The PDK used here is ASAP7 with modified .lib files: the timing, capacitance and power values were changed, while the .lef, .gds and wire RC files are unchanged. All results below are for the modified .lib, and differ from what the original PDK gives.

===== config.mk =====
export PLATFORM = asap7
export DESIGN_NAME = fetch_unit
export DESIGN_NICKNAME = d
export VERILOG_FILES = /design/src/rtl/fetch_unit.sv
export SDC_FILE = /design/constraint.sdc
export NUM_CORES = 1
export LEC_CHECK = 0
export ABC_AREA = 1
export CAP_MARGIN = 0
export CORE_MARGIN = 2.5
export CORE_UTILIZATION = 55
export CORNER = WC
export DETAILED_ROUTE_END_ITERATION = 6
export DONT_BUFFER_PORTS = 1
export PLACE_DENSITY = 0.76
export SKIP_CTS_REPAIR_TIMING = 1
export SLEW_MARGIN = 10
export SYNTH_ARGS = -nofsm -noshare
export SYNTH_HDL_FRONTEND = slang
export SYNTH_SLANG_ARGS = --single-unit
export WC_NLDM_LIB_FILES = /design/modified/asap7sc7p5t_AO_RVT_SS_nldm_211120.lib /design/modified/asap7sc7p5t_INVBUF_RVT_SS_nldm_220122.lib /design/modified/asap7sc7p5t_OA_RVT_SS_nldm_211120.lib /design/modified/asap7sc7p5t_SIMPLE_RVT_SS_nldm_211120.lib /design/modified/asap7sc7p5t_SEQ_RVT_SS_nldm_220123.lib

===== constraint.sdc =====
# times in ps, capacitances in fF
create_clock -name clk_i -period 240 [get_ports clk_i]
set_clock_uncertainty 15 [all_clocks]
set_input_delay 0 -clock clk_i [delete_from_list [all_inputs] [get_ports clk_i]]
set_output_delay 0 -clock clk_i [all_outputs]
set_load 5 [all_outputs]

===== src/rtl/fetch_unit.sv =====
// Fetch stage: owns the fetch PC, captures instruction-cache hits into an
// in-order circular queue, and hands the queue head to decode.
module fetch_unit #(
  parameter logic [31:0] RESET_PC          = 32'h0000_0000,
  parameter int          FETCH_QUEUE_DEPTH = 4,
  parameter logic [31:0] NOP_INSTR_HEX     = 32'h0000_0013
) (
  input  logic        clk_i,
  input  logic        rstn_i,
  output logic [31:0] pc_o,
  input  logic [31:0] icache_instr_i,
  input  logic        icache_valid_i,
  input  logic        redirect_valid_i,
  input  logic [31:0] redirect_pc_i,
  output logic        decode_valid_o,
  input  logic        decode_ready_i,
  output logic [31:0] decode_instr_o,
  output logic [31:0] decode_pc_o
);

  localparam int PTR_W = $clog2(FETCH_QUEUE_DEPTH);
  localparam int CNT_W = PTR_W + 1;
  localparam logic [CNT_W-1:0] DEPTH_C = CNT_W'(FETCH_QUEUE_DEPTH);

  logic [31:0]      r_pc;
  logic [PTR_W-1:0] r_rd_ptr;
  logic [PTR_W-1:0] r_wr_ptr;
  logic [CNT_W-1:0] r_count;
  logic [31:0]      r_q_pc    [FETCH_QUEUE_DEPTH];
  logic [31:0]      r_q_instr [FETCH_QUEUE_DEPTH];

  logic w_full;
  logic w_empty;
  logic w_push;
  logic w_pop;

  // Full comes from the registered count, so a pop never frees a slot for
  // a push in the same cycle.
  assign w_full  = (r_count == DEPTH_C);
  assign w_empty = (r_count == '0);
  assign w_push  = icache_valid_i && !w_full && !redirect_valid_i;
  assign w_pop   = decode_valid_o && decode_ready_i;

  assign pc_o           = r_pc;
  assign decode_valid_o = !w_empty && !redirect_valid_i;
  assign decode_instr_o = w_empty ? NOP_INSTR_HEX : r_q_instr[r_rd_ptr];
  assign decode_pc_o    = w_empty ? 32'h0 : r_q_pc[r_rd_ptr];

  always_ff @(posedge clk_i or negedge rstn_i) begin
    if (!rstn_i) begin
      r_pc     <= RESET_PC;
      r_rd_ptr <= '0;
      r_wr_ptr <= '0;
      r_count  <= '0;
    end else if (redirect_valid_i) begin
      r_pc     <= {redirect_pc_i[31:2], 2'b00};
      r_rd_ptr <= '0;
      r_wr_ptr <= '0;
      r_count  <= '0;
    end else begin
      if (w_push) begin
        r_pc     <= r_pc + 32'd4;
        r_wr_ptr <= r_wr_ptr + PTR_W'(1);
      end
      if (w_pop) begin
        r_rd_ptr <= r_rd_ptr + PTR_W'(1);
      end
      case ({w_push, w_pop})
        2'b10:   r_count <= r_count + CNT_W'(1);
        2'b01:   r_count <= r_count - CNT_W'(1);
        default: r_count <= r_count;
      endcase
    end
  end

  // Entry storage needs no reset: count gates visibility of every slot.
  always_ff @(posedge clk_i) begin
    if (w_push) begin
      r_q_pc[r_wr_ptr]    <= r_pc;
      r_q_instr[r_wr_ptr] <= icache_instr_i;
    end
  end

endmodule


===== asap7_excerpts/config.mk =====
# Excerpt of asap7/config.mk
# A value set with ?= is a default, which the design's own settings replace.
export DONT_USE_CELLS          = *x1p*_ASAP7* *xp*_ASAP7*
export DONT_USE_CELLS          += SDF* ICG*
export IO_PLACER_H             ?= M4
export IO_PLACER_V             ?= M5
export PLACE_DENSITY ?= 0.60
export MIN_ROUTING_LAYER       ?= M2
export MIN_CLK_ROUTING_LAYER   ?= M4
export MAX_ROUTING_LAYER       ?= M7

===== asap7_excerpts/tech.lef =====
# Excerpt of asap7/lef/asap7_tech_1x_201209.lef
LAYER M1
  TYPE ROUTING ;
  DIRECTION VERTICAL ;
  PITCH 0.036 ;
  WIDTH 0.018 ;
END M1
LAYER M2
  TYPE ROUTING ;
  DIRECTION HORIZONTAL ;
  WIDTH 0.018 ;
  PITCH 0.045 0.036 ;
END M2
LAYER M3
  TYPE ROUTING ;
  DIRECTION VERTICAL ;
  PITCH 0.036 ;
  WIDTH 0.018 ;
END M3
LAYER M4
  TYPE ROUTING ;
  DIRECTION HORIZONTAL ;
  PITCH 0.048 ;
  WIDTH 0.024 ;
END M4
LAYER M5
  TYPE ROUTING ;
  DIRECTION VERTICAL ;
  PITCH 0.048 ;
  WIDTH 0.024 ;
END M5
LAYER M6
  TYPE ROUTING ;
  DIRECTION HORIZONTAL ;
  PITCH 0.064 ;
  WIDTH 0.032 ;
END M6
LAYER M7
  TYPE ROUTING ;
  DIRECTION VERTICAL ;
  PITCH 0.064 ;
  WIDTH 0.032 ;
  TYPE ROUTING ;
  DIRECTION VERTICAL ;
END M7
# Excerpt of asap7/lef/asap7sc7p5t_28_R_1x_220121a.lef
SITE asap7sc7p5t
  CLASS CORE ;
  SIZE 0.054 BY 0.270 ;
END asap7sc7p5t

===== asap7_excerpts/setRC.tcl =====
# Excerpt of asap7/setRC.tcl
# kohm/um and fF/um, for estimates until the routed wires are extracted.
set_layer_rc -layer M2 -resistance 4.62311E-02 -capacitance 1.84542E-01
set_layer_rc -layer M3 -resistance 3.63251E-02 -capacitance 1.53955E-01
set_layer_rc -layer M4 -resistance 2.03083E-02 -capacitance 1.89434E-01
set_layer_rc -layer M5 -resistance 1.93005E-02 -capacitance 1.71593E-01
set_layer_rc -layer M6 -resistance 1.18619E-02 -capacitance 1.76146E-01
set_layer_rc -layer M7 -resistance 1.25311E-02 -capacitance 1.47030E-01
set_wire_rc -signal -resistance 3.23151E-02 -capacitance 1.73323E-01
set_wire_rc -clock -resistance 5.13971E-02 -capacitance 1.44549E-01

===== asap7_excerpts/modified/cells.lib =====
/* Modified .lib (not the original ASAP7 values) */
/* An excerpt, not the whole library; the values are the modified ones that the flow read. Cells:
   for some kinds of gate, the type with the most total area after synthesis of run 1. Some cells of
   the worst setup path after layout of run 1 are included. Some of that path's arcs have their
   delay table, with only the index points near the path's slews and loads. Further tables are
   examples, with their first few index points only. Units and nominal conditions, the same in each
   file, are given once. Everything else is left out. */
/* /design/modified/asap7sc7p5t_AO_RVT_SS_nldm_211120.lib (modified) */
library (asap7sc7p5t_AO_RVT_SS_nldm_211120) {
  delay_model : table_lookup;
  capacitive_load_unit (1,ff);
  leakage_power_unit : "1pW";
  time_unit : "1ps";
  voltage_unit : "1V";
  nom_voltage : 0.63;
  lu_table_template (delay_template_7x7_x1) {
    variable_1 : input_net_transition;
    variable_2 : total_output_net_capacitance;
  }
  power_lut_template (power_template_7x7_x1) {
    variable_1 : input_transition_time;
    variable_2 : total_output_net_capacitance;
  }
  cell (AO21x1_ASAP7_75t_R) {
    area : 0.08748;
    leakage_power () {
      value : 2648.65;
    }
    pin (Y) {
      direction : output;
      function : "(A1 * A2) + (B)";
      timing () {
        related_pin : "A1";
        timing_sense : positive_unate;
        timing_type : combinational;
        cell_rise (delay_template_7x7_x1) {
          index_1 ("5, 10, 20");
          index_2 ("1.44, 2.88");
          values ( \
            "21.1227, 27.9509", \
            "22.0162, 28.8433", \
            "23.7158, 30.5452" \
          );
        }
      }
      internal_power () {
        related_pin : "B";
        when : "(!A1 * !A2)";
        rise_power (power_template_7x7_x1) {
          index_1 ("5, 10");
          index_2 ("0.72, 1.44, 2.88");
          values ( \
            "0.0685309, 0.0707791, 0.0724972", \
            "0.0665458, 0.068881, 0.0707614" \
          );
        }
      }
    }
    pin (A1) {
      direction : input;
      capacitance : 0.452765;
    }
    pin (A2) {
      direction : input;
      capacitance : 0.464862;
    }
    pin (B) {
      direction : input;
      capacitance : 0.465644;
    }
  }
  cell (AOI21x1_ASAP7_75t_R) {
    area : 0.11664;
    pin (Y) {
      direction : output;
      function : "(!A1 * !B) + (!A2 * !B)";
      timing () {
        related_pin : "A1";
        timing_sense : negative_unate;
        timing_type : combinational;
        cell_fall (delay_template_7x7_x1) {
          index_1 ("20, 40");
          index_2 ("1.44, 2.88");
          values ( \
            "13.6948, 18.1196", \
            "18.0002, 23.148" \
          );
        }
      }
    }
    pin (A1) {
      direction : input;
      capacitance : 0.905916;
    }
    pin (A2) {
      direction : input;
      capacitance : 0.77911;
    }
    pin (B) {
      direction : input;
      capacitance : 0.938388;
    }
  }
}
/* /design/modified/asap7sc7p5t_INVBUF_RVT_SS_nldm_220122.lib (modified) */
library (asap7sc7p5t_INVBUF_RVT_SS_nldm_211120) {
  lu_table_template (delay_template_7x7_x1) {
    variable_1 : input_net_transition;
    variable_2 : total_output_net_capacitance;
  }
  cell (BUFx12f_ASAP7_75t_R) {
    area : 0.26244;
    pin (Y) {
      direction : output;
      function : "A";
      timing () {
        related_pin : "A";
        timing_sense : positive_unate;
        timing_type : combinational;
        cell_rise (delay_template_7x7_x1) {
          index_1 ("10, 20, 40, 80");
          index_2 ("5.76, 11.52, 23.04");
          values ( \
            "14.3772, 16.8585, 21.2285", \
            "16.6688, 19.134, 23.519", \
            "20.7585, 23.2466, 27.604", \
            "26.5312, 29.0933, 33.578" \
          );
        }
      }
    }
    pin (A) {
      direction : input;
      capacitance : 1.78415;
    }
  }
  cell (BUFx2_ASAP7_75t_R) {
    area : 0.0729;
    leakage_power () {
      value : 2715.7;
    }
    pin (Y) {
      direction : output;
      function : "A";
    }
    pin (A) {
      direction : input;
      capacitance : 0.41533;
    }
  }
  cell (BUFx6f_ASAP7_75t_R) {
    area : 0.1458;
    pin (Y) {
      direction : output;
      function : "A";
      timing () {
        related_pin : "A";
        timing_sense : positive_unate;
        timing_type : combinational;
        cell_fall (delay_template_7x7_x1) {
          index_1 ("5, 10, 20, 40");
          index_2 ("2.88, 5.76");
          values ( \
            "14.7639, 16.8945", \
            "15.9548, 18.0452", \
            "18.1492, 20.2813", \
            "22.4839, 24.6306" \
          );
        }
      }
    }
    pin (A) {
      direction : input;
      capacitance : 0.917777;
    }
  }
  cell (INVx1_ASAP7_75t_R) {
    area : 0.04374;
    leakage_power () {
      value : 714.23;
    }
    pin (Y) {
      direction : output;
      function : "!A";
    }
    pin (A) {
      direction : input;
      capacitance : 0.578766;
    }
  }
  cell (INVx6_ASAP7_75t_R) {
    area : 0.11664;
    pin (Y) {
      direction : output;
      function : "!A";
      timing () {
        related_pin : "A";
        timing_sense : negative_unate;
        timing_type : combinational;
        cell_rise (delay_template_7x7_x1) {
          index_1 ("5, 10");
          index_2 ("5.76, 11.52");
          values ( \
            "6.26213, 9.82942", \
            "7.30113, 10.8804" \
          );
        }
      }
    }
    pin (A) {
      direction : input;
      capacitance : 3.23191;
    }
  }
}
/* /design/modified/asap7sc7p5t_OA_RVT_SS_nldm_211120.lib (modified) */
library (asap7sc7p5t_OA_RVT_SS_nldm_211120) {
  lu_table_template (delay_template_7x7_x1) {
    variable_1 : input_net_transition;
    variable_2 : total_output_net_capacitance;
  }
  cell (OA21x2_ASAP7_75t_R) {
    area : 0.10206;
    leakage_power () {
      value : 3194.47;
    }
    pin (Y) {
      direction : output;
      function : "(A1 * B) + (A2 * B)";
      timing () {
        related_pin : "A1";
        timing_sense : positive_unate;
        timing_type : combinational;
        cell_rise (delay_template_7x7_x1) {
          index_1 ("5, 10, 20");
          index_2 ("1.44, 2.88, 5.76");
          values ( \
            "28.9894, 34.5595, 44.2815", \
            "30.4593, 36.0371, 45.7622", \
            "33.7735, 39.3247, 49.0572" \
          );
        }
      }
    }
    pin (A1) {
      direction : input;
      capacitance : 0.543785;
    }
    pin (A2) {
      direction : input;
      capacitance : 0.575499;
    }
    pin (B) {
      direction : input;
      capacitance : 0.563504;
    }
  }
}
/* /design/modified/asap7sc7p5t_SIMPLE_RVT_SS_nldm_211120.lib (modified) */
library (asap7sc7p5t_SIMPLE_RVT_SS_nldm_211120) {
  lu_table_template (delay_template_7x7_x1) {
    variable_1 : input_net_transition;
    variable_2 : total_output_net_capacitance;
  }
  power_lut_template (power_template_7x7_x1) {
    variable_1 : input_transition_time;
    variable_2 : total_output_net_capacitance;
  }
  cell (AND2x2_ASAP7_75t_R) {
    area : 0.08748;
    leakage_power () {
      value : 3658.71;
    }
    pin (Y) {
      direction : output;
      function : "(A * B)";
      timing () {
        related_pin : "A";
        timing_sense : positive_unate;
        timing_type : combinational;
        cell_rise (delay_template_7x7_x1) {
          index_1 ("5, 10");
          index_2 ("1.44, 2.88");
          values ( \
            "30.8814, 37.0735", \
            "32.4376, 38.6267" \
          );
        }
      }
    }
    pin (A) {
      direction : input;
      capacitance : 0.478821;
    }
    pin (B) {
      direction : input;
      capacitance : 0.524715;
    }
  }
  cell (NAND2x1_ASAP7_75t_R) {
    area : 0.08748;
    leakage_power () {
      value : 1111.69;
    }
    pin (Y) {
      direction : output;
      function : "(!A) + (!B)";
      timing () {
        related_pin : "A";
        timing_sense : negative_unate;
        timing_type : combinational;
        cell_rise (delay_template_7x7_x1) {
          index_1 ("5, 10");
          index_2 ("0.72, 1.44");
          values ( \
            "9.35964, 12.3275", \
            "10.3877, 13.381" \
          );
        }
      }
    }
    pin (A) {
      direction : input;
      capacitance : 0.980393;
    }
    pin (B) {
      direction : input;
      capacitance : 0.979911;
    }
  }
  cell (NOR2x1_ASAP7_75t_R) {
    area : 0.08748;
    leakage_power () {
      value : 1744.76;
    }
    pin (Y) {
      direction : output;
      function : "(!A * !B)";
      timing () {
        related_pin : "A";
        timing_sense : negative_unate;
        timing_type : combinational;
        cell_rise (delay_template_7x7_x1) {
          index_1 ("5, 10, 20");
          index_2 ("0.72, 1.44");
          values ( \
            "8.36682, 11.1569", \
            "9.34608, 12.1568", \
            "11.0413, 13.8731" \
          );
        }
      }
      internal_power () {
        related_pin : "B";
        rise_power (power_template_7x7_x1) {
          index_1 ("5, 10, 20");
          index_2 ("0.72, 1.44");
          values ( \
            "0.111019, 0.112635", \
            "0.108042, 0.109981", \
            "0.105641, 0.107218" \
          );
        }
      }
    }
    pin (A) {
      direction : input;
      capacitance : 0.742762;
    }
    pin (B) {
      direction : input;
      capacitance : 0.754967;
    }
  }
  cell (OR3x1_ASAP7_75t_R) {
    area : 0.08748;
    leakage_power () {
      value : 1526.21;
    }
    pin (Y) {
      direction : output;
      function : "(A) + (B) + (C)";
      timing () {
        related_pin : "A";
        timing_sense : positive_unate;
        timing_type : combinational;
        cell_rise (delay_template_7x7_x1) {
          index_1 ("5, 10, 20");
          index_2 ("0.72, 1.44, 2.88");
          values ( \
            "15.2081, 19.0609, 26.4436", \
            "16.5868, 20.4586, 27.876", \
            "19.3364, 23.1875, 30.5207" \
          );
        }
      }
    }
    pin (A) {
      direction : input;
      capacitance : 0.543687;
    }
    pin (B) {
      direction : input;
      capacitance : 0.505794;
    }
    pin (C) {
      direction : input;
      capacitance : 0.50631;
    }
  }
  cell (TIEHIx1_ASAP7_75t_R) {
    area : 0.04374;
    leakage_power () {
      value : 1.13981;
    }
    pin (H) {
      direction : output;
      function : "1";
    }
  }
  cell (XOR2x2_ASAP7_75t_R) {
    area : 0.16038;
    leakage_power () {
      value : 4509.4;
    }
    pin (Y) {
      direction : output;
      function : "(A * !B) + (!A * B)";
      timing () {
        related_pin : "A";
        timing_sense : positive_unate;
        timing_type : combinational;
        when : "!B";
        cell_rise (delay_template_7x7_x1) {
          index_1 ("5, 10, 20");
          index_2 ("1.44, 2.88");
          values ( \
            "21.7057, 25.7177", \
            "22.6628, 26.6662", \
            "24.3116, 28.3148" \
          );
        }
      }
    }
    pin (A) {
      direction : input;
      capacitance : 0.982816;
    }
    pin (B) {
      direction : input;
      capacitance : 1.04534;
    }
  }
}
/* /design/modified/asap7sc7p5t_SEQ_RVT_SS_nldm_220123.lib (modified) */
library (asap7sc7p5t_SEQ_RVT_SS_nldm_220123) {
  lu_table_template (delay_template_7x7) {
    variable_1 : input_net_transition;
    variable_2 : total_output_net_capacitance;
  }
  power_lut_template (passive_power_template_7x1) {
    variable_1 : input_transition_time;
  }
  cell (DFFASRHQNx1_ASAP7_75t_R) {
    area : 0.37908;
    pin (QN) {
      direction : output;
      function : "IQN";
      timing () {
        related_pin : "CLK";
        timing_sense : non_unate;
        timing_type : rising_edge;
        cell_fall (delay_template_7x7) {
          index_1 ("5, 10, 20, 40");
          index_2 ("1.44, 2.88, 5.76");
          values ( \
            "56.51, 65.4532, 78.3997", \
            "57.6775, 66.6225, 79.5602", \
            "59.9947, 68.9428, 81.8861", \
            "64.3444, 73.2986, 86.2331" \
          );
        }
      }
    }
    pin (CLK) {
      direction : input;
      capacitance : 0.355865;
    }
    pin (D) {
      direction : input;
      capacitance : 0.432805;
    }
    pin (RESETN) {
      direction : input;
      capacitance : 0.5773;
    }
    pin (SETN) {
      direction : input;
      capacitance : 0.841656;
    }
    ff (IQN,IQNN) {
      clear : "!SETN";
      clocked_on : "CLK";
      next_state : "!D";
      preset : "!RESETN";
    }
  }
  cell (DFFHQNx1_ASAP7_75t_R) {
    area : 0.2916;
    leakage_power () {
      value : 4061.23;
    }
    pin (QN) {
      direction : output;
      function : "IQN";
    }
    pin (CLK) {
      direction : input;
      capacitance : 0.366243;
      internal_power () {
        when : "(!D * !QN)";
        fall_power (passive_power_template_7x1) {
          index_1 ("5, 10");
          values ( \
            "0.460328, 0.458183" \
          );
        }
      }
    }
    pin (D) {
      direction : input;
      capacitance : 0.430275;
    }
    ff (IQN,IQNN) {
      clocked_on : "CLK";
      next_state : "!D";
    }
  }
}

(results with the modified .lib)
Word level (Yosys, flattened, before mapping)
Memories as Yosys holds them, arrays and structs flattened.
Cells that the tools add are included.
W data, S select, Z words.
{"block": "op_classes", "addsub": 5, "n_eq_ne": 3, "muxes": 12, "reduce_logical": 11}
{"operator": "$mux W32", "n": 4}
{"operator": "$add A32 B3 Y32 const B", "n": 1}
{"operator": "$mux W2", "n": 4}
{"operator": "$pmux W3 S2", "n": 1}
{"operator": "$add A2 B1 Y2 const B", "n": 2}
{"operator": "$logic_and A1 B1 Y1", "n": 4}
{"operator": "$reduce_bool A2 Y1", "n": 2}
{"operator": "$add A3 B1 Y3 const B", "n": 1}
{"operator": "$eq A3 B3 Y1 const B", "n": 1}
{"operator": "$logic_not A1 Y1", "n": 3}
{"operator": "$logic_not A3 Y1", "n": 1}
{"operator": "$mux W3", "n": 1}
{"operator": "$reduce_bool A3 Y1", "n": 1}
{"operator": "$sub A3 B1 Y3 const B", "n": 1}
{"operator": "$eq A2 B1 Y1 const B", "n": 1}
{"operator": "$eq A2 B2 Y1 const B", "n": 1}
{"operator": "$mux W1", "n": 2}
{"block": "word_totals", "regBits": 39, "ram_bits": 256, "in_bits": 69, "out_inout_bits": 97, "wordCells": 37, "n_memories": 2}
{"memory": "r_q_instr", "depth": 4, "word_bits": 32, "read_ports": 1, "rd_ports_with_merged_regs": 0, "wr": 1, "line_no": "30", "text": "logic [31:0] r_q_instr [FETCH_QUEUE_DEPTH];"}
{"memory": "r_q_pc", "depth": 4, "word_bits": 32, "read_ports": 1, "rd_ports_with_merged_regs": 0, "wr": 1, "line_no": "29", "text": "logic [31:0] r_q_pc [FETCH_QUEUE_DEPTH];"}

Depth between registers and ports, before layout
Gate-level depths: netlist of run 1.
{"block": "depth", "ltp_word": 7, "ltp_mapped": 10, "mapped_depth_nobuf": 9}

Worst setup path before layout of run 1
No wires, ideal clock.
{"block": "synth_timing", "path_type": "flip-flop to flip-flop", "start": "reg r_pc[2] (netlist: pc_o[2])", "end": "reg r_pc[11] (netlist: pc_o[11])", "setup_ps": 20.2, "arrival_time_ps": 204.1, "required_time_ps": 204.8, "slack_ps": 0.7, "stages_incl_launch_ff": 8, "n_path_buf": 0, "cell_sequence": "DFFASRHQNx1 > NOR2x1 > NAND2x1 > NOR2x1 > NAND2x1 > XOR2x2 > AOI21x1 > INVx1"}
{"block": "synth_via", "elab_chain_len": 3}
{"element": "start, declared", "line_no": "25", "text": "logic [31:0] r_pc;"}
{"element": "start signal, assigned", "line_no": "56", "text": "r_pc <= {redirect_pc_i[31:2], 2'b00};"}
{"element": "start signal, assigned", "line_no": "62", "text": "r_pc <= r_pc + 32'd4;"}
{"element": "$add A32 B3 Y32", "line_no": "62"}
{"element": "$mux W32", "line_no": "61", "text": "if (w_push) begin"}
{"element": "$mux W32", "line_no": "55", "text": "end else if (redirect_valid_i) begin"}
Every way passes these cells. The select of a mux whose other input is x is not followed.
A chain may end at the register's enable or synchronous reset.

Final worst setup path of run 1
{"block": "layout_timing", "start": "reg r_rd_ptr[0]", "end": "out decode_instr_o[25]"}
{"block": "layout_via", "elab_chain_len": 2}
{"element": "start, declared", "line_no": "26", "text": "logic [PTR_W-1:0] r_rd_ptr;"}
{"element": "start signal, assigned", "line_no": "66", "text": "r_rd_ptr <= r_rd_ptr + PTR_W'(1);"}
{"element": "$mem_v2 Z4 W32"}
{"element": "$mux W32", "line_no": "46", "text": "assign decode_instr_o = w_empty ? NOP_INSTR_HEX : r_q_instr[r_rd_ptr];"}
{"element": "end, declared", "line_no": "17", "text": "output logic [31:0] decode_instr_o,"}
Every way passes these cells.

The excerpt's cells in the synthesized netlist of run 1
{"cell_type": "DFFHQNx1", "n": 248, "area_um2": 72.317}
{"cell_type": "AO21x1", "n": 373, "area_um2": 32.630}
{"cell_type": "NOR2x1", "n": 336, "area_um2": 29.393}
{"cell_type": "AOI21x1", "n": 145, "area_um2": 16.913}
{"cell_type": "DFFASRHQNx1", "n": 37, "area_um2": 14.026}
{"cell_type": "INVx1", "n": 159, "area_um2": 6.955}
{"cell_type": "BUFx2", "n": 79, "area_um2": 5.759}
{"cell_type": "NAND2x1", "n": 52, "area_um2": 4.549}
{"cell_type": "XOR2x2", "n": 13, "area_um2": 2.085}
{"cell_type": "OA21x2", "n": 12, "area_um2": 1.225}
{"cell_type": "BUFx6f", "n": 2, "area_um2": 0.292}
{"cell_type": "AND2x2", "n": 3, "area_um2": 0.262}
{"cell_type": "OR3x1", "n": 3, "area_um2": 0.262}
{"cell_type": "TIEHIx1", "n": 1, "area_um2": 0.044}
{"cell_type": "other types (19)", "n": 162, "area_um2": 18.881}
{"cell_type": "all cells", "n": 1625, "area_um2": 205.593}

Worst setup path after layout of run 1, arc by arc
Extracted parasitics: loads include the wires, and delays are computed at the effective capacitance, not at the whole load.
{"block": "layout_path_start", "path_type": "flip-flop to output port", "launch_clock_arrival_ps": 82.0}
{"cell_type": "DFFASRHQNx1", "pins": "CLK->QN", "edge_in_out": "rise->fall", "wire_delay_in_ps": 0.0, "input_slew_ps": 13.0, "fanout": 3, "load_cap_fF": 2.87, "arc_delay_ps": 67.2, "t_out_ps": 149.2}
{"cell_type": "BUFx6f", "pins": "A->Y", "edge_in_out": "fall->fall", "wire_delay_in_ps": 0.1, "input_slew_ps": 37.9, "fanout": 3, "load_cap_fF": 4.15, "arc_delay_ps": 22.9, "t_out_ps": 172.2}
{"cell_type": "BUFx6f", "pins": "A->Y", "edge_in_out": "fall->fall", "wire_delay_in_ps": 0.3, "input_slew_ps": 9.6, "fanout": 1, "load_cap_fF": 3.48, "arc_delay_ps": 16.1, "t_out_ps": 188.6}
{"cell_type": "INVx6", "pins": "A->Y", "edge_in_out": "fall->rise", "wire_delay_in_ps": 0.5, "input_slew_ps": 8.7, "fanout": 6, "load_cap_fF": 6.42, "arc_delay_ps": 7.1, "t_out_ps": 196.2}
{"cell_type": "BUFx12f", "pins": "A->Y", "edge_in_out": "rise->rise", "wire_delay_in_ps": 0.5, "input_slew_ps": 11.1, "fanout": 13, "load_cap_fF": 22.35, "arc_delay_ps": 18.1, "t_out_ps": 214.9}
{"cell_type": "BUFx12f", "pins": "A->Y", "edge_in_out": "rise->rise", "wire_delay_in_ps": 5.8, "input_slew_ps": 29.9, "fanout": 10, "load_cap_fF": 7.39, "arc_delay_ps": 19.0, "t_out_ps": 239.7}
{"cell_type": "AO21x1", "pins": "A1->Y", "edge_in_out": "rise->rise", "wire_delay_in_ps": 1.5, "input_slew_ps": 11.6, "fanout": 1, "load_cap_fF": 1.79, "arc_delay_ps": 23.8, "t_out_ps": 265.1}
{"cell_type": "AOI21x1", "pins": "A1->Y", "edge_in_out": "rise->fall", "wire_delay_in_ps": 0.3, "input_slew_ps": 23.2, "fanout": 1, "load_cap_fF": 1.48, "arc_delay_ps": 14.4, "t_out_ps": 279.8}
{"cell_type": "BUFx6f", "pins": "A->Y", "edge_in_out": "fall->fall", "wire_delay_in_ps": 0.2, "input_slew_ps": 19.1, "fanout": 1, "load_cap_fF": 5.73, "arc_delay_ps": 19.6, "t_out_ps": 299.7}
{"block": "layout_capture", "arrival_time_ps": 300.6, "required_time_ps": 225.0, "slack_ps": -75.6}

(results with the modified .lib)
==> results of run 1 <==
## cells in the mapped netlist (2+ instances only)
cell,count
OR3x1,3
NOR2x1,336
AO21x1,373
BUFx2,79
AND2x2,3
NAND2x1,52
BUFx4f,3
INVx1,159
AOI21x1,145
AOI22x1,27
OAI21x1,9
XOR2x2,13
INVx3,2
DFFHQNx1,248
DFFASRHQNx1,37
NOR3x1,7
AO21x2,60
NOR2x2,5
BUFx3,34
BUFx6f,2
OA21x2,12
NAND3x1,5
## registers in the layout, summed over array words and instances, names as in the netlist
signal,cells
pc_o,30
r_q_instr,128
r_q_pc,120
r_wr_ptr,2
r_rd_ptr,2
r_count,3
## layout make-up
| cell class | count | area [um^2] |
|---|---|---|
| sequential | 285 | 86.34 |
| inverter | 162 | 7.538 |
| clock inverter | 3 | 0.1750 |
| tie | 41 | 1.793 |
| tap | 140 | 4.082 |
| fill | 1432 | 79.50 |
| multi-input combinational | 1061 | 106.6 |
| timing repair buffer | 660 | 68.82 |
| clock buffer | 68 | 9.462 |
## metal layers
| layer | wire (um) | GRT usage, % | vias to the layer above | part of all wire, % |
|---|---|---|---|---|
| M4 | 768 | 4.040 | 227 | 13 |
| M1 | - | - | 6511 | - |
| M6 | 0 | 0 | 0 | 0 |
| M2 | 1902 | 19.23 | 9343 | 31 |
| M3 | 3189 | 18.32 | 1377 | 52 |
| M5 | 251 | 1.846 | 0 | 4.1 |
| M7 | 0 | 0 | - | 0 |
## cells in the final DEF, fill, tap and decap left out, drive strengths merged
master	instances
BUF	728
AO21	433
NOR2	343
DFFHQN	248
INV	165
AOI21	145
NAND2	54
DFFASRHQN	37
TIEHI	37
AOI22	27
XOR2	13
OA21	12
OAI21	9
NOR3	7
NAND3	6
TIELO	4
OR3	3
AND2	3
AND3	1
OR2	1
AO31	1
AO211	1
AO221	1
AOI221	1
## logic make-up after synthesis
logic type,after synthesis,share of synthesized area (%)
AND/OR/NAND/NOR,415,18.41
other,2,0.04255
flip-flops,285,42.00
buffers and inverters,280,8.042
AO/OA/AOI/OAI,630,30.49
XOR/XNOR,13,1.014
## where the power goes
group | switching, mW | leakage, nW | internal, mW | total, mW
combinational | 1.53 | 4180 | 1.41 | 2.94
sequential | 0.341 | 1110 | 2.02 | 2.36
clock | 0.357 | 244 | 0.447 | 0.805
total | 2.22 | 5530 | 3.88 | 6.11
## stage by stage
step / util (%) / hold slack, ps / setup slack [ps] / instances
floorplan: - / -32.80 / 0.7439 / 1664
global placement: 61.15 / -30.53 / 3.480 / 1854
detailed placement: 61.15 / -30.60 / 0.1841 / 1854
CTS: 63.79 / -117.5 / -81.27 / 1925
global route: 78.18 / 2.221 / -88.11 / 2420
finish: 78.18 / 6.118 / -75.63 / 2420
## worst min-delay path: cells and delay by family
family,cells,cell delay [ps]
compound gates,1,17
buf+inv,6,82
## worst paths after layout
kind | start | to | slack (ps) | depth (start not counted)
max | r_rd_ptr[0] | decode_instr_o[25] | -76 | 8
min | icache_instr_i[22] | r_q_instr[2][22] | 6 | 7
max reg2reg | r_count[1] | pc_o[7] | -22 | 9
min reg2reg | r_q_pc[3][8] | r_q_pc[3][8] | 46 | 2
max in group asynchronous | rstn_i | pc_o[26] | 164 | 6
min in group asynchronous | rstn_i | pc_o[3] | 9 | 6
==> flow_metrics.tcl, run 1 <==
set metrics [dict create \
    slew_violations 0 \
    setup-tns-final_ps -5770 \
    drtIter0Drc 327 \
    wire_per_inst_um 2.525 \
    period_needed_ps 315.6 \
    grt_setup_unrepaired "true" \
    grt_pass1_vias 12943 \
    synth-main-ff-cell "DFFHQNx1" \
    via_per_inst 7.214 \
    initial_core_util_pct 56.43 \
    clockBufferDepth 3 \
    cts_tree "built" \
    status "finished with violations" \
    worstPathArrival_ps 301 \
    yosysUniqueCellTypes 33 \
    cap_viol_max_count 0 \
    grt_pass1_wl_um 6871 \
    fmax_mhz 3168 \
    ios 166 \
    die-height_um 24.33 \
    dr.pass1.iters 4 \
    crit_path_end_kind "output pin" \
    postSynthCellCount 1625 \
    antenna_left 0 \
    cp_common_cell "BUFx6f" \
    worst_pin_slew_ps 237.4 \
    required_ps 225 \
    async_flop_share_pct 12.98 \
    clk_pin_slew_worst_paths_ps 14 \
    setup_slack_ps -75.63 \
    core_area_um2 364.4 \
    grt_overflow 0 \
    path_cells "BUFx6f, BUFx6f, INVx6, BUFx12f, BUFx12f, AO21x1, AOI21x1, BUFx6f" \
    post_synth.cell_area_avg_um2 0.1265 \
    rows 70 \
    finalCritPeriodShare_pct 131.5 \
    ir_worst_vdd_mv 8.149 \
    grt_max_degree 55 \
    placed_area_um2 222.8 \
    ys_seq_area_share_pct 42.00 \
    synth.yosys.warnings 1 \
    area_delta_synth_final_pct 38.55 \
    fin_area_um2 284.8 \
    hold_violations 0 \
    synth_top_area_share_pct 35.17 \
    netlist.top_cell.by_area "DFFHQNx1" \
    die_w_um 24.33 \
    layout.nets 2319 \
    hp-class "input pin to register" \
    critical_path_buf_inv_count 6 \
    syn-cell-area_um2 205.6 \
    drive_gt1_share_pct 39.87 \
    drc_errors 0 \
    leakagePower_nw 5534 \
    crit_type "register to output pin" \
    setup_violations 264 \
    relSlewSlack_pct 25.81 \
    cts-buffers-inserted 39 \
    place.gp.congestion 0.5428 \
    io_buffers 0 \
    cts_root_buf "BUFx4" \
    routed_wirelength_um 6111 \
    synthTopCellsByArea "DFFHQNx1 35%, AO21x1 16%, NOR2x1 14%, AOI21x1 8.2%, DFFASRHQNx1 6.8%" \
    critPathLaunchType "register" \
    critPathSlowestCell "DFFASRHQNx1" \
    violations "negative setup slack" \
    cp_top_family "buffers and inverters" \
    critical_path.max_fanout 13 \
    clkSinkCount 285 \
    cts_max_level 2 \
    max_stage_delay_ps 67 \
    clk_latency_ps 82 \
    ys_seq_elements 285 \
    vias 17458 \
    track_usage_pct 8.937 \
    dp_hpwl_um 3220 \
    pwr_density_cell_nw_per_um2 21450 \
    p_total_mw 6.109 \
    diodes 0 \
    die_area_um2 592.1 \
]
Note: power is estimated with default switching activity, not from simulation.
==> run 2: changes to the inputs <==
PLACE_DENSITY = 0.73   (was 0.76)
clock period = 380 ps   (was 240 ps; I/O delays follow)
(results with the modified .lib)
==> flow_metrics.tcl, run 2 (synthesis results as in run 1) <==
set metrics [dict create \
    status "finished with violations" \
    crit_type "register to output pin" \
    pwr_density_cell_nw_per_um2 14090 \
    cap_viol_max_count 0 \
    initial_core_util_pct 56.43 \
    cts_max_level 2 \
    fin_cells 2140 \
    crit_path_end_kind "output pin" \
    clkSinkCount 285 \
    power_switching_mw 1.257 \
    critPathSlowestCell "OA21x2" \
    slew_violations 81 \
    rows 70 \
    die_area_um2 592.1 \
    antenna_left 0 \
    cts_tree "built" \
    ir_worst_vdd_mv 4.770 \
    die_w_um 24.33 \
    power_frac_clock_pct 14.6 \
    clk_pin_slew_worst_paths_ps 13 \
    core_area_um2 364.4 \
    grt_pass1_wl_um 6621 \
    grt_use_m3_pct 16.71 \
    grt_pass1_vias 12045 \
    clk_latency_ps 80 \
    diodes 0 \
    cp_common_cell "OA21x2" \
    vias 14936 \
    via_per_inst 6.979 \
    p_seq_share_pct 43.3 \
    worst_pin_slew_ps 514.9 \
    grt_setup_unrepaired "true" \
    place.gp.congestion 0.5372 \
    wire_per_inst_um 2.243 \
    p_int_mw 2.136 \
    layout_commonest_cell "AO21x1" \
    dp.cells 1711 \
    p_comb_share_pct 42.1 \
    area_delta_synth_final_pct 17.26 \
    layout.nets 2042 \
    fmax_mhz 1991 \
    largest-register "r_q_instr" \
    dr.pass1.iters 4 \
    fin_hold_ws_ps -83.59 \
    hp-class "input pin to register" \
    max_stage_delay_ps 87 \
    top_usage_layer "M2" \
    worstPathArrival_ps 487 \
    path_cells "BUFx16f, OA21x2, OA21x2, OAI21x1" \
    finalCritPeriodShare_pct 132.2 \
    num-fill-cells 1805 \
    dp_hpwl_um 2827 \
    ios 166 \
    regArea_um2 86.34 \
    drive_gt1_share_pct 27.90 \
    setup_slack_ps -122.3 \
    setup_violations 44 \
    relSlewSlack_pct -60.91 \
    leakagePower_nw 3713 \
    switching_share_pct 37.01 \
    critPathLaunchType "register" \
    critical_path.max_fanout 122 \
    cts-buffers-inserted 39 \
    multi_input_area_um2 102.6 \
    grt_overflow 0 \
    io_buffers 0 \
    die-height_um 24.33 \
    routed_wirelength_um 4799 \
    cts_root_buf "BUFx4" \
    grt_max_degree 123 \
    grtUsagem4_pct 4.053 \
    largest_reg_flops 128 \
    violations "negative hold slack, max-slew violations, negative setup slack" \
    gr-usage-m2_pct 18.94 \
    drc_errors 0 \
    hold_violations 35 \
    clockBufferDepth 3 \
    track_usage_pct 8.638 \
    period_needed_ps 502.3 \
    drtIter0Drc 305 \
    required_ps 365 \
    final_cell_mix "373 x AO21x1, 372 x BUFx2, 336 x NOR2x1" \
]
-- run 2: changes by cell type in the layout (fill, tap and decap cells not counted), sizes merged --
cell | previous run | this run
BUF | 728 | 451
NOR2 | 343 | 341
NAND2 | 54 | 53
-- run 2: worst max-delay path, delay by kind of cell, from the launching register on --
| kind | cells | cell delay (ps) |
|---|---|---|
| AOI/OAI and AO/OA | 3 | 165 |
| buffers and inverters | 1 | 28 |
| DFF | 1 | 64 |
-- run 2: layout make-up --
| type | instances | share of cell area [%] |
|---|---|---|
| multi-input combinational | 1058 | 42.57 |
| sequential | 285 | 35.81 |
| clock buffer | 65 | 3.816 |
| clock inverter | 3 | 0.08467 |
| inverter | 162 | 2.982 |
| tie | 41 | 0.7439 |
| timing repair buffer | 386 | 12.30 |
| tap | 140 | 1.693 |
-- run 2: final timing paths --
check                                   from                 to  slack, ps  depth (start not counted)
max                              r_rd_ptr[0]  decode_instr_o[4]       -122                          4
min                        redirect_pc_i[28]           pc_o[28]        -84                          4
max reg2reg                       r_count[0]           pc_o[25]         37                         10
min reg2reg                    r_q_pc[0][16]      r_q_pc[0][16]         47                          2
max in group asynchronous             rstn_i           pc_o[29]        307                          6
min in group asynchronous             rstn_i            pc_o[2]          7                          6
-- run 2: per-layer routing --
metal	up-vias	share of wire [%]	wire length (um)
M1	5952	-	-
M2	7959	36	1721
M3	879	48	2320
M4	146	12	562
M5	0	4.0	194
M6	0	0	0
M7	-	0	0
-- run 2: power by group through the flow --
stage	combinational (mW)	sequential [mW]	clock (mW)
after global routing	1.52	1.49	0.527
after global placement	1.31	1.47	0
final	1.43	1.47	0.496
after detailed placement	1.32	1.48	0
after floorplan	1.20	1.45	0
after CTS	1.32	1.47	0.500
-- run 2: per-stage QoR --
| stage | instance area [um^2] | utilization [%] | worst slack, ps | power, mW | TNS, ps |
|---|---|---|---|---|---|
| after global placement | 205.2 | 56.31 | 85.46 | 2.784 | 0 |
| after global routing | 241.1 | 66.17 | -92.84 | 3.532 | -2000 |
| after floorplan | 207.3 | - | 140.7 | 2.654 | 0 |
| after detailed placement | 205.2 | 56.31 | 84.65 | 2.797 | 0 |
| after CTS | 214.6 | 58.89 | -4.710 | 3.291 | -9.101 |
| final | 241.1 | 66.17 | -122.3 | 3.397 | -3234 |
